File: config.mk
export PLATFORM = ihp-sg13g2
export DESIGN_NAME = remote_throw_rx
export DESIGN_NICKNAME = d
export VERILOG_FILES = /design/src/rtl/remote_throw_rx.sv
export SDC_FILE = /design/constraint.sdc
export NUM_CORES = 1
export LEC_CHECK = 0
export BUFFER_PORTS_ARGS = -buffer_cell sg13g2_buf_4
export CORE_MARGIN = 20
export CORE_UTILIZATION = 57
export DETAILED_ROUTE_END_ITERATION = 10
export GPL_ROUTABILITY_DRIVEN = 0
export HOLD_SLACK_MARGIN = 0.08
export PLACE_DENSITY = 0.8
export RECOVER_POWER = 50
export SLEW_MARGIN = 20
export SYNTH_ARGS = -nofsm -noshare
export SYNTH_HDL_FRONTEND = slang
export SYNTH_SLANG_ARGS = --single-unit
File: constraint.sdc
create_clock -name clk60MHz -period 1.4 [get_ports clk60MHz]
set_clock_uncertainty 0.15 [all_clocks]
set_input_delay 0.14 -clock clk60MHz [delete_from_list [all_inputs] [get_ports clk60MHz]]
set_output_delay 0.14 -clock clk60MHz [all_outputs]
set_load 0.01 [all_outputs]
File: src/rtl/remote_throw_rx.sv
// Purpose : receive side of the board-to-board throw link; turns the peer's asynchronous throw flag and power bus into one clean capture pulse.
// Latency : remote_throw/remote_busy rise SYNC_STAGES+STABLE_CYCLES edges after the first edge that samples the flag high (power already steady).
// Backpr. : none; the peer cannot be stalled, so throws that are not allowed or not clean are dropped (with link_error for faults).
//
// Ports:
//   clk60MHz, rst (async, active low)  - clock and reset
//   enable                             - remote player owns the current turn
//   in_throw_flag, in_power[4:0]       - peer pins, asynchronous to clk60MHz
//   clr_error                          - clears link_error unless a fault happens in the same cycle
//   remote_power[4:0]                  - power of the last accepted throw
//   remote_throw                       - one-cycle acceptance pulse
//   remote_busy                        - accepted flag still held high by the peer
//   link_error                         - sticky fault flag (glitch or settle timeout)
module remote_throw_rx #(
    parameter int SYNC_STAGES    = 2,
    parameter int STABLE_CYCLES  = 4,
    parameter int TIMEOUT_CYCLES = 1024
) (
    input  logic       clk60MHz,
    input  logic       rst,
    input  logic       enable,
    input  logic       in_throw_flag,
    input  logic [4:0] in_power,
    input  logic       clr_error,
    output logic [4:0] remote_power,
    output logic       remote_throw,
    output logic       remote_busy,
    output logic       link_error
);

    // The timeout counter also times the post-reset wait, so it must hold both ranges.
    localparam int TO_W = $clog2(TIMEOUT_CYCLES + SYNC_STAGES + 1);
    localparam int ST_W = $clog2(STABLE_CYCLES + 1);

    typedef enum logic [2:0] {
        ST_STARTUP,
        ST_IDLE,
        ST_CAPTURE,
        ST_HOLD,
        ST_IGNORE
    } state_t;

    logic [SYNC_STAGES-1:0]      flag_sync_q, flag_sync_d;
    logic [SYNC_STAGES-1:0][4:0] pwr_sync_q, pwr_sync_d;
    logic                        flag_p_q, flag_p_d;
    logic [4:0]                  pwr_p_q, pwr_p_d;
    state_t                      state_q, state_d;
    logic [ST_W-1:0]             stab_cnt_q, stab_cnt_d;
    logic [TO_W-1:0]             to_cnt_q, to_cnt_d;
    logic [4:0]                  remote_power_q, remote_power_d;
    logic                        remote_throw_q, remote_throw_d;
    logic                        remote_busy_q, remote_busy_d;
    logic                        link_error_q, link_error_d;

    logic       flag_s;
    logic [4:0] power_s;
    logic       flag_rise;
    logic       pwr_same;
    logic       fault;

    assign flag_s    = flag_sync_q[SYNC_STAGES-1];
    assign power_s   = pwr_sync_q[SYNC_STAGES-1];
    assign flag_rise = flag_s & ~flag_p_q;
    assign pwr_same  = (power_s == pwr_p_q);

    always_comb begin
        flag_sync_d    = {flag_sync_q[SYNC_STAGES-2:0], in_throw_flag};
        pwr_sync_d     = {pwr_sync_q[SYNC_STAGES-2:0], in_power};
        flag_p_d       = flag_s;
        pwr_p_d        = power_s;
        state_d        = state_q;
        stab_cnt_d     = stab_cnt_q;
        to_cnt_d       = to_cnt_q;
        remote_power_d = remote_power_q;
        remote_throw_d = 1'b0;
        fault          = 1'b0;

        unique case (state_q)
            ST_STARTUP: begin
                // Let the synchronisers flush; a flag already high here belongs
                // to a throw that started before we were alive, so skip it.
                if (to_cnt_q == TO_W'(SYNC_STAGES)) begin
                    to_cnt_d = '0;
                    state_d  = flag_s ? ST_IGNORE : ST_IDLE;
                end else begin
                    to_cnt_d = to_cnt_q + 1'b1;
                end
            end
            ST_IDLE: begin
                if (flag_rise) begin
                    state_d    = enable ? ST_CAPTURE : ST_IGNORE;
                    stab_cnt_d = '0;
                    to_cnt_d   = '0;
                end
            end
            ST_CAPTURE: begin
                to_cnt_d   = to_cnt_q + 1'b1;
                stab_cnt_d = pwr_same ? stab_cnt_q + 1'b1 : '0;
                // Priority: flag glitch, then settle timeout, then capture.
                if (!flag_s) begin
                    fault   = 1'b1;
                    state_d = ST_IDLE;
                end else if (to_cnt_q == TO_W'(TIMEOUT_CYCLES - 1)) begin
                    fault   = 1'b1;
                    state_d = ST_IGNORE;
                end else if (pwr_same && (stab_cnt_q == ST_W'(STABLE_CYCLES - 1))) begin
                    remote_power_d = power_s;
                    remote_throw_d = 1'b1;
                    state_d        = ST_HOLD;
                end
            end
            ST_HOLD: begin
                if (!flag_s) state_d = ST_IDLE;
            end
            ST_IGNORE: begin
                if (!flag_s) state_d = ST_IDLE;
            end
            default: state_d = ST_IDLE;
        endcase

        // A new fault wins over a simultaneous clear.
        if (fault)          link_error_d = 1'b1;
        else if (clr_error) link_error_d = 1'b0;
        else                link_error_d = link_error_q;

        remote_busy_d = (state_d == ST_HOLD);
    end

    always_ff @(posedge clk60MHz or negedge rst) begin
        if (!rst) begin
            flag_sync_q    <= '0;
            pwr_sync_q     <= '0;
            flag_p_q       <= 1'b0;
            pwr_p_q        <= '0;
            state_q        <= ST_STARTUP;
            stab_cnt_q     <= '0;
            to_cnt_q       <= '0;
            remote_power_q <= '0;
            remote_throw_q <= 1'b0;
            remote_busy_q  <= 1'b0;
            link_error_q   <= 1'b0;
        end else begin
            flag_sync_q    <= flag_sync_d;
            pwr_sync_q     <= pwr_sync_d;
            flag_p_q       <= flag_p_d;
            pwr_p_q        <= pwr_p_d;
            state_q        <= state_d;
            stab_cnt_q     <= stab_cnt_d;
            to_cnt_q       <= to_cnt_d;
            remote_power_q <= remote_power_d;
            remote_throw_q <= remote_throw_d;
            remote_busy_q  <= remote_busy_d;
            link_error_q   <= link_error_d;
        end
    end

    assign remote_power = remote_power_q;
    assign remote_throw = remote_throw_q;
    assign remote_busy  = remote_busy_q;
    assign link_error   = link_error_q;

endmodule

==> run metrics, run 1 <==
largest net degree at the start of global routing 9; PortBufs 17; max-fanout violation count 0; ANT nets after route 0; Slew headroom 90.6%; Reg power frac 65.8%; Ys Warns 1; simple-gate area share of the yosys netlist 20.3%; Vias 1431; Reg-to-Reg Start to_cnt_q[3]; clock-pin slew on the worst setup and hold paths 50 ps; Setup crit end kind flip-flop; nets@finish 233; final critical-path share of the clock period 94.5%; cell count after synthesis 165; vias in the first global route 1448; Leakage Power 0.118 uW; Cell variety after synth 27; CP Launch Type flip-flop; critical path type flip-flop to flip-flop; initial antenna violation count 0; CP Launch Point to_cnt_q[3]; worst-margin pin slew 236 ps; commonest non-fill, non-tap cells in the layout 40 x dfrbpq_1, 19 x buf_1, 16 x dlygate4sd3_1, 13 x nor2_1; GRT Total Usage 6.10%; io pins 18; final core occ 74.8%; number of max-cap violations 0; Top FF cell, synth dfrbpq_1; H-tree depth 3; syn_area_per_cell 20.3 um^2; Initial Util 61.1%; Final setup viols 0; CP delay by family, top simple AND/OR/NAND/NOR gates; Pwr per Cell Area 713 mW/mm^2; first-pass GRT wire length 9180 um; Cell Int Power 2290 uW; Post-Syn Nets 175; XOR/XNOR Fraction of Synth Area 5.20%; width of the die 117 um; CP arrival 1280 ps; TritonCTS clock tree done; TritonCTS buffer count 9; drt via density 6.33; Req. time, crit path 1360 ps; Peak Freq 756 MHz; post-synthesis compound-gate area fraction 6.12%; crit-path max FO 4; site row count 19; Die H 117 um; Inst Count DP 194; Critical Path Slowest Stage Cell and4_2; Seq/Total Area, Yosys 62.9%; share of cells above drive strength 1 11.1%; Congestion Overflow GR 0; Slew Viols, Final 0; # fillers 206; Min Clock Period, post-route 1320 ps; total inserted antenna cells 0; clock latency on the worst-skew pair 220 ps; run status finished, final reports clean; Comb power frac 16.7%; Sw Share 21.6%; wire per inst 24.9 um; crit path cell chain and4_2, and3_2, nand2_2, nand4_1, buf_1, mux2_1; non-filler instance count after layout 226; Clk pwr share 17.6%; well tap count 0; mux cell area share after synthesis 3.25%; worst vdd ir 5.27 mV; drt total wl 5630 um; Hold Crit Start power_s[0]; Slowest Stage Delay on Critical Path 220 ps; Hold WC Path Type flip-flop to flip-flop; DRC errors left 0; First DRT Iteration DRCs 141; P&R area growth vs syn 22.5%; most common cell after layout, fill and taps aside dfrbpq_1; die area 0.0136 mm^2; clock buffer depth 2; Post-Syn Area 0.00335 mm^2; NetSw 631 uW; main combinational cell family by area after synthesis simple AND/OR/NAND/NOR gates; RSZ-0062 raised after global routing no; synthesis-stage register bit count 43; core area 0.00548 mm^2; clk sinks 43; Root Buffer buf_4; drt pass-1 iters 4; Final Hold Violating Endpoints 0; Post-DP HPWL 4120 um; Crit path buffers/inverters 1
[metrics by stage]
stage          hold WS (ps)  total power [uW]  setup TNS [ps]  setup WS (ps)  instance area [um^2]
6_report               82.2              2930               0           77.4                  4100
2_1_floorplan          22.2              2220               0            127                  3350
4_1_cts                84.0              2930               0           42.3                  4130
3_5_place_dp           34.2              2380            -215          -50.8                  3690
5_1_grt                94.3              3050               0           9.93                  4100
3_3_place_gp           35.3              2350               0           31.4                  3690
[worst paths after layout]
kind	end	slack [ps]	cells after the start
min in group asynchronous	pwr_sync_d[6]	450	2
worst min register to register	pwr_p_q[0]	80	0
worst max-delay path	remote_power[2]	80	6
worst max register to register	remote_power[2]	80	6
worst min-delay path	pwr_p_q[0]	80	0
max in group asynchronous	remote_power[1]	250	4
[registers in the layout, indices dropped and copies added, names as in the netlist]
| register | cells |
|---|---|
| power_s | 5 |
| flag_p_q | 1 |
| flag_sync_q | 2 |
| remote_throw | 1 |
| pwr_sync_d | 5 |
| remote_busy | 1 |
| pwr_p_q | 5 |
| state_q | 3 |
| stab_cnt_q | 3 |
| remote_power | 5 |
| link_error | 1 |
| to_cnt_q | 11 |
[power by group through the flow]
stage,clock network (uW),logic [uW],registers [uW]
finish,514,488,1920
global route,567,545,1940
CTS,528,484,1910
detailed placement,0,448,1940
global placement,0,429,1920
floorplan,0,301,1920
[what timing repair did]
item,in CTS,in global routing
gates resized for setup,1,6
hold buffers,16,0
gates cloned,0,0
setup buffers,2,0
endpoints found under the setup margin,5,5
hold endpoints to repair,20,0
[routing by layer]
metal   GRT usage, %  routed length, um  vias to the layer above
Metal5             0                  0                        -
Metal3          9.52               2450                       61
Metal2          15.2               2890                      643
Metal1             -                  -                      727
Metal4         0.450                290                        0
[final cells by class]
class                      count  area (um^2)  share of cell area [%]
clock buffer                   9          131                    3.18
clock inverter                 5         27.2                   0.663
inverter                       7         38.1                   0.929
multi-input combinational    111         1170                    28.6
sequential                    43         2110                    51.5
timing repair buffer          51          621                    15.1
[cells by family after synthesis]
logic type,count (synthesis)
muxes,6
buffers and inverters,11
and+or+nand+nor,72
AOI/OAI and AO/OA,21
DFF,43
xor gates and xnor gates,12
[Yosys cell counts (3+ instances only)]
cell type   n  area [um^2]
a22oi_1     5         54.2
nand4_1    10          109
xnor2_1     4         58.1
inv_1       7         38.1
nand3_1     7         63.5
dfrbpq_1   43         2110
nand2b_1    4         36.3
buf_1       3         21.8
xor2_1      8          116
a21oi_1     5         45.4
mux2_1      6          109
and2_1      9         81.6
nor2b_1     3         27.2
nor2_1     13         94.3
o21ai_1    10         90.7
nand2_1    12         87.1
Power figures use the tool's default switching activity.
==> inputs of run 2 (changes only) <==
Settings changed: CORE_UTILIZATION 57 to 61, PLACE_DENSITY 0.8 to 0.85.
Clock period 1.4 ns to 1.6 ns, I/O delays scaled along.
==> run 2 against run 1 <==
Sequential share of layout area is 1.0 points higher. Die area fell by 4.3%. Combinational power is 21% lower. Via count shrank 1.0%. Clock-buffer cell count unchanged. Hold slack better by 4.9 ps. Design area fell by 2.2%. Clock power is 11% lower. Total power decreased by 13%. Critical path type unchanged. Highest routed layer is now Metal5.
==> run metrics, run 2 (same netlist as run 1, synthesis figures left out) <==
Slew Viols, Final 0; crit-path max FO 7; io pins 18; CP delay by family, top simple AND/OR/NAND/NOR gates; RSZ-0062 raised after global routing no; final critical-path share of the clock period 92.0%; Sw Share 21.8%; crit path cell chain nor2_2, nand2_2, nor4_2, nand4_1, mux2_1; critical path type flip-flop to flip-flop; clock latency on the worst-skew pair 230 ps; final instance area 0.00401 mm^2; Pwr per Cell Area 633 mW/mm^2; P&R area growth vs syn 19.8%; Metal4 wire len 158 um; Critical Path Slowest Stage Cell nand4_1; Die H 114 um; first-pass GRT wire length 9010 um; vias in the first global route 1392; well tap count 0; Largest Register to_cnt_q; initial antenna violation count 0; Slew headroom 85.2%; drt total wl 5610 um; die area 0.0130 mm^2; wire per inst 25.6 um; largest net degree at the start of global routing 9; Root Buffer buf_4; worst-margin pin slew 372 ps; Crit path buffers/inverters 0; PortBufs 17; Hold WC Path Type flip-flop to flip-flop; DRC errors left 0; Cell Int Power 1990 uW; Routed Metal2 length 3060 um; nets@finish 226; # fillers 190; most common cell after layout, fill and taps aside dfrbpq_1; drt pass-1 iters 4; TritonCTS buffer count 9; worst vdd ir 7.64 mV; Metal3 Wirelength 2380 um; Vias 1416; Comb power frac 15.2%; # Post-CTS Setup Buffers 0; clock-pin slew on the worst setup and hold paths 40 ps; share of cells above drive strength 1 6.85%; Final setup viols 0; clk sinks 43; run status finished, final reports clean; Peak Freq 680 MHz; Final Hold Violating Endpoints 0; CP Launch Type flip-flop; clock buffer depth 2; CP arrival 1430 ps; Setup crit end kind flip-flop; Initial Util 66.6%; TritonCTS clock tree done; commonest non-fill, non-tap cells in the layout 43 x dfrbpq_1, 17 x buf_1, 15 x dlygate4sd3_1, 13 x nor2_1; number of flip-flops under the largest register name 11; NetSw 553 uW; total inserted antenna cells 0; First DRT Iteration DRCs 142; Slowest Stage Delay on Critical Path 360 ps; Post-DP HPWL 3980 um; Reg power frac 66.7%; GRT Total Usage 6.52%; Clk pwr share 18.1%; width of the die 114 um; Congestion Overflow GR 0; ANT nets after route 0; Placed Area 0.00365 mm^2; max-fanout violation count 0; drt via density 6.47; core area 0.00503 mm^2; site row count 18; Req. time, crit path 1560 ps; H-tree depth 3; Min Clock Period, post-route 1470 ps; Leakage Power 0.0919 uW; WHS 87.1 ps; setup TNS 0 ps; number of max-cap violations 0
run 2: changes by cell type in the layout (fill, tap and decap cells not counted), moves of 2 or more:
cell / previous run / this run
dfrbpq_1: 40 / 43
dfrbpq_2: 3 / 0
buf_1: 19 / 17
buf_2: 2 / 0
run 2: repair_timing:
item / 4_1_cts / 5_1_grt
setup endpoints to repair: 0 / 0
hold buffers: 15 / 0
hold endpoints to repair: 19 / 0
resized for setup: 0 / 0
run 2: power groups by stage:
stage	Sequential, uW	Clock, uW	Combinational (uW)
6_report	1700	459	387
5_1_grt	1710	512	425
4_1_cts	1690	455	383
3_5_place_dp	1710	0	359
3_3_place_gp	1700	0	345
2_1_floorplan	1680	0	264
run 2: final timing paths:
path	end	from	slack [ps]	cells after the start
max	remote_power[3]	state_q[2]	130	5
min	pwr_p_q[4]	power_s[4]	90	0
max reg2reg	remote_power[3]	state_q[2]	130	5
min reg2reg	pwr_p_q[4]	power_s[4]	90	0
max in group asynchronous	to_cnt_q[10]	rst	350	4
min in group asynchronous	pwr_p_q[1]	rst	430	2
run 2: layout make-up:
| cell class | instances | area [um^2] | area share [%] |
|---|---|---|---|
| Multi-Input combinational cell | 111 | 1170 | 29.1 |
| Inverter | 7 | 38.1 | 0.950 |
| Timing Repair Buffer | 44 | 543 | 13.5 |
| Clock inverter | 5 | 27.2 | 0.678 |
| Sequential cell | 43 | 2110 | 52.5 |
| Clock buffer | 9 | 131 | 3.26 |
run 2: worst reg2reg max path: stages, from the launching register on:
cell and delay [ps]:
dfrbpq_1 250, nor2_2 130, nand2_2 90, nor4_2 160
nand4_1 360, mux2_1 210
run 2: per-layer routing:
layer / global-route usage, % / share of wire (%) / vias up
Metal3: 9.48 / 42 / 41
Metal1: - / - / 712
Metal5: 0 / 0.23 / -
Metal4: 0 / 2.8 / 2
Metal2: 17.6 / 54 / 661
run 2: metrics by stage:
| step | std cells | setup WS [ps] | utilization, % | total power [uW] |
|---|---|---|---|---|
| detailed placement | 190 | 137 | 72.5 | 2070 |
| global placement | 190 | 215 | 72.5 | 2040 |
| global route | 219 | 3.77 | 79.8 | 2640 |
| CTS | 219 | 106 | 80.5 | 2530 |
| finish | 219 | 128 | 79.8 | 2540 |
| floorplan | 165 | 327 | - | 1950 |
==> inputs of run 3 (changes only) <==
--- a/config.mk
+++ b/config.mk
@@ -6,7 +6,9 @@
 export NUM_CORES = 1
 export LEC_CHECK = 0
+export ABC_CLOCK_PERIOD_IN_PS = 1600
 export BUFFER_PORTS_ARGS = -buffer_cell sg13g2_buf_4
 export CORE_MARGIN = 20
 export CORE_UTILIZATION = 61
+export CTS_CLUSTER_DIAMETER = 40
 export DETAILED_ROUTE_END_ITERATION = 10
 export GPL_ROUTABILITY_DRIVEN = 0
==> constraint.sdc (replaced) <==
create_clock -name clk60MHz -period 1.6 [get_ports clk60MHz]
set_clock_uncertainty 0.15 [all_clocks]
set_input_delay 0.32 -clock clk60MHz [delete_from_list [all_inputs] [get_ports clk60MHz]]
set_output_delay 0.32 -clock clk60MHz [all_outputs]
set_load 0.01 [all_outputs]
==> run 3 against run 2 <==
Critical path depth unchanged. Sequential power about the same. Design area down 0.50%. Largest power group unchanged. Highest routed layer unchanged. Critical endpoint is now remote_power[0].
==> run metrics, run 3 (same netlist as run 1, synthesis figures left out) <==
GRT Total Usage 7.00%; initial antenna violation count 0; H-tree depth 3; PortBufs 17; clock-pin slew on the worst setup and hold paths 50 ps; Placed Area 0.00365 mm^2; First DRT Iteration DRCs 149; Leakage Power 0.0970 uW; worst vdd ir 4.98 mV; Setup crit end kind flip-flop; run status finished, final reports clean; Largest Register to_cnt_q; Final Hold Violating Endpoints 0; core area 0.00503 mm^2; TritonCTS buffer count 9; clk sinks 43; drt via density 6.58; max-fanout violation count 0; Vias 1422; wire per inst 27.3 um; Pwr per Cell Area 638 mW/mm^2; final instance area 0.00399 mm^2; die area 0.0130 mm^2; CP arrival 1440 ps; Min Clock Period, post-route 1480 ps; Metal3 GRT Util 10.2%; width of the die 114 um; non-filler instance count after layout 216; Die H 114 um; DRC errors left 0; Initial Util 66.6%; total inserted antenna cells 0; io pins 18; Inst Count DP 190; clock buffer depth 2; Final setup viols 0; CP Launch Type flip-flop; drt pass-1 iters 4; crit-path max FO 7; Hold WC Path Type flip-flop to flip-flop; drt total wl 5900 um; worst-margin pin slew 359 ps; site row count 18; Tot Pwr 2550 uW; Post-DP HPWL 3760 um; largest net degree at the start of global routing 9; Slew headroom 85.7%; final critical-path share of the clock period 92.8%; Peak Freq 674 MHz; GR Util Metal4 0.300%; # fillers 179; share of cells above drive strength 1 13.4%; RSZ-0062 raised after global routing no; nets@finish 223; Congestion Overflow GR 0; Req. time, crit path 1560 ps; ANT nets after route 0; GR peak layer Metal2; P&R area growth vs syn 19.2%; number of flip-flops under the largest register name 11; Slew Viols, Final 0; Metal2 usage 18.6%; sequential cell area 0.00211 mm^2; commonest non-fill, non-tap cells in the layout 43 x dfrbpq_1, 25 x buf_4, 13 x nor2_1, 13 x buf_1; most common cell after layout, fill and taps aside dfrbpq_1; well tap count 0; setup TNS 0 ps; TritonCTS clock tree done; first-pass GRT wire length 9530 um; vias in the first global route 1449; Multi-input gate area 0.00117 mm^2; clock latency on the worst-skew pair 230 ps; # Post-CTS Setup Buffers 0; Root Buffer buf_4; critical path type flip-flop to flip-flop; number of max-cap violations 0
[run 3: cell count changes in the layout (fill, tap and decap cells not counted)]
| cell | change |
|---|---|
| buf_4 | +14 |
| dlygate4sd2_1 | -10 |
| buf_1 | -4 |
| dlygate4sd3_1 | -3 |
[run 3: worst max-delay path, stage by stage, from the launching register on]
cell and delay [ps]:
dfrbpq_1 250, nor2_2 140, nand2_2 90, nor4_2 170, nand4_1 350, mux2_1 210
[run 3: final timing paths]
kind	to	from	depth (start not counted)	slack, ps
max reg2reg	remote_power[0]	state_q[2]	5	120
max in group asynchronous	remote_throw	rst	2	720
min	pwr_p_q[2]	power_s[2]	0	80
min in group asynchronous	to_cnt_q[8]	rst	1	250
max	remote_power[0]	state_q[2]	5	120
min reg2reg	pwr_p_q[2]	power_s[2]	0	80
[run 3: area by class of cell]
class | instances | share of cell area (%)
clock buffer | 9 | 3.27
clock inverter | 5 | 0.682
inverter | 7 | 0.955
multi-input combinational | 111 | 29.2
sequential | 43 | 52.8
timing repair buffer | 41 | 13.1
[run 3: timing repair]
item | in CTS | in global routing
gates resized for setup | 0 | 0
endpoints found under the hold margin | 12 | 0
hold buffers | 12 | 0
[run 3: per-stage QoR]
stage	setup slack, ps	hold WS (ps)	util, %
finish	116	82.3	79.4
detailed placement	157	34.2	72.5
global placement	225	33.6	72.5
floorplan	327	33.6	-
global route	39.7	91.9	79.4
CTS	135	83.7	79.5
[run 3: layer usage]
layer,vias to the layer above,wire length [um]
Metal1,709,-
Metal2,646,3010
Metal3,65,2490
Metal5,-,21
Metal4,2,382
[run 3: power breakdown]
| group | switching [uW] | internal (uW) |
|---|---|---|
| logic | 219 | 170 |
| registers | 101 | 1600 |
| clock network | 242 | 216 |
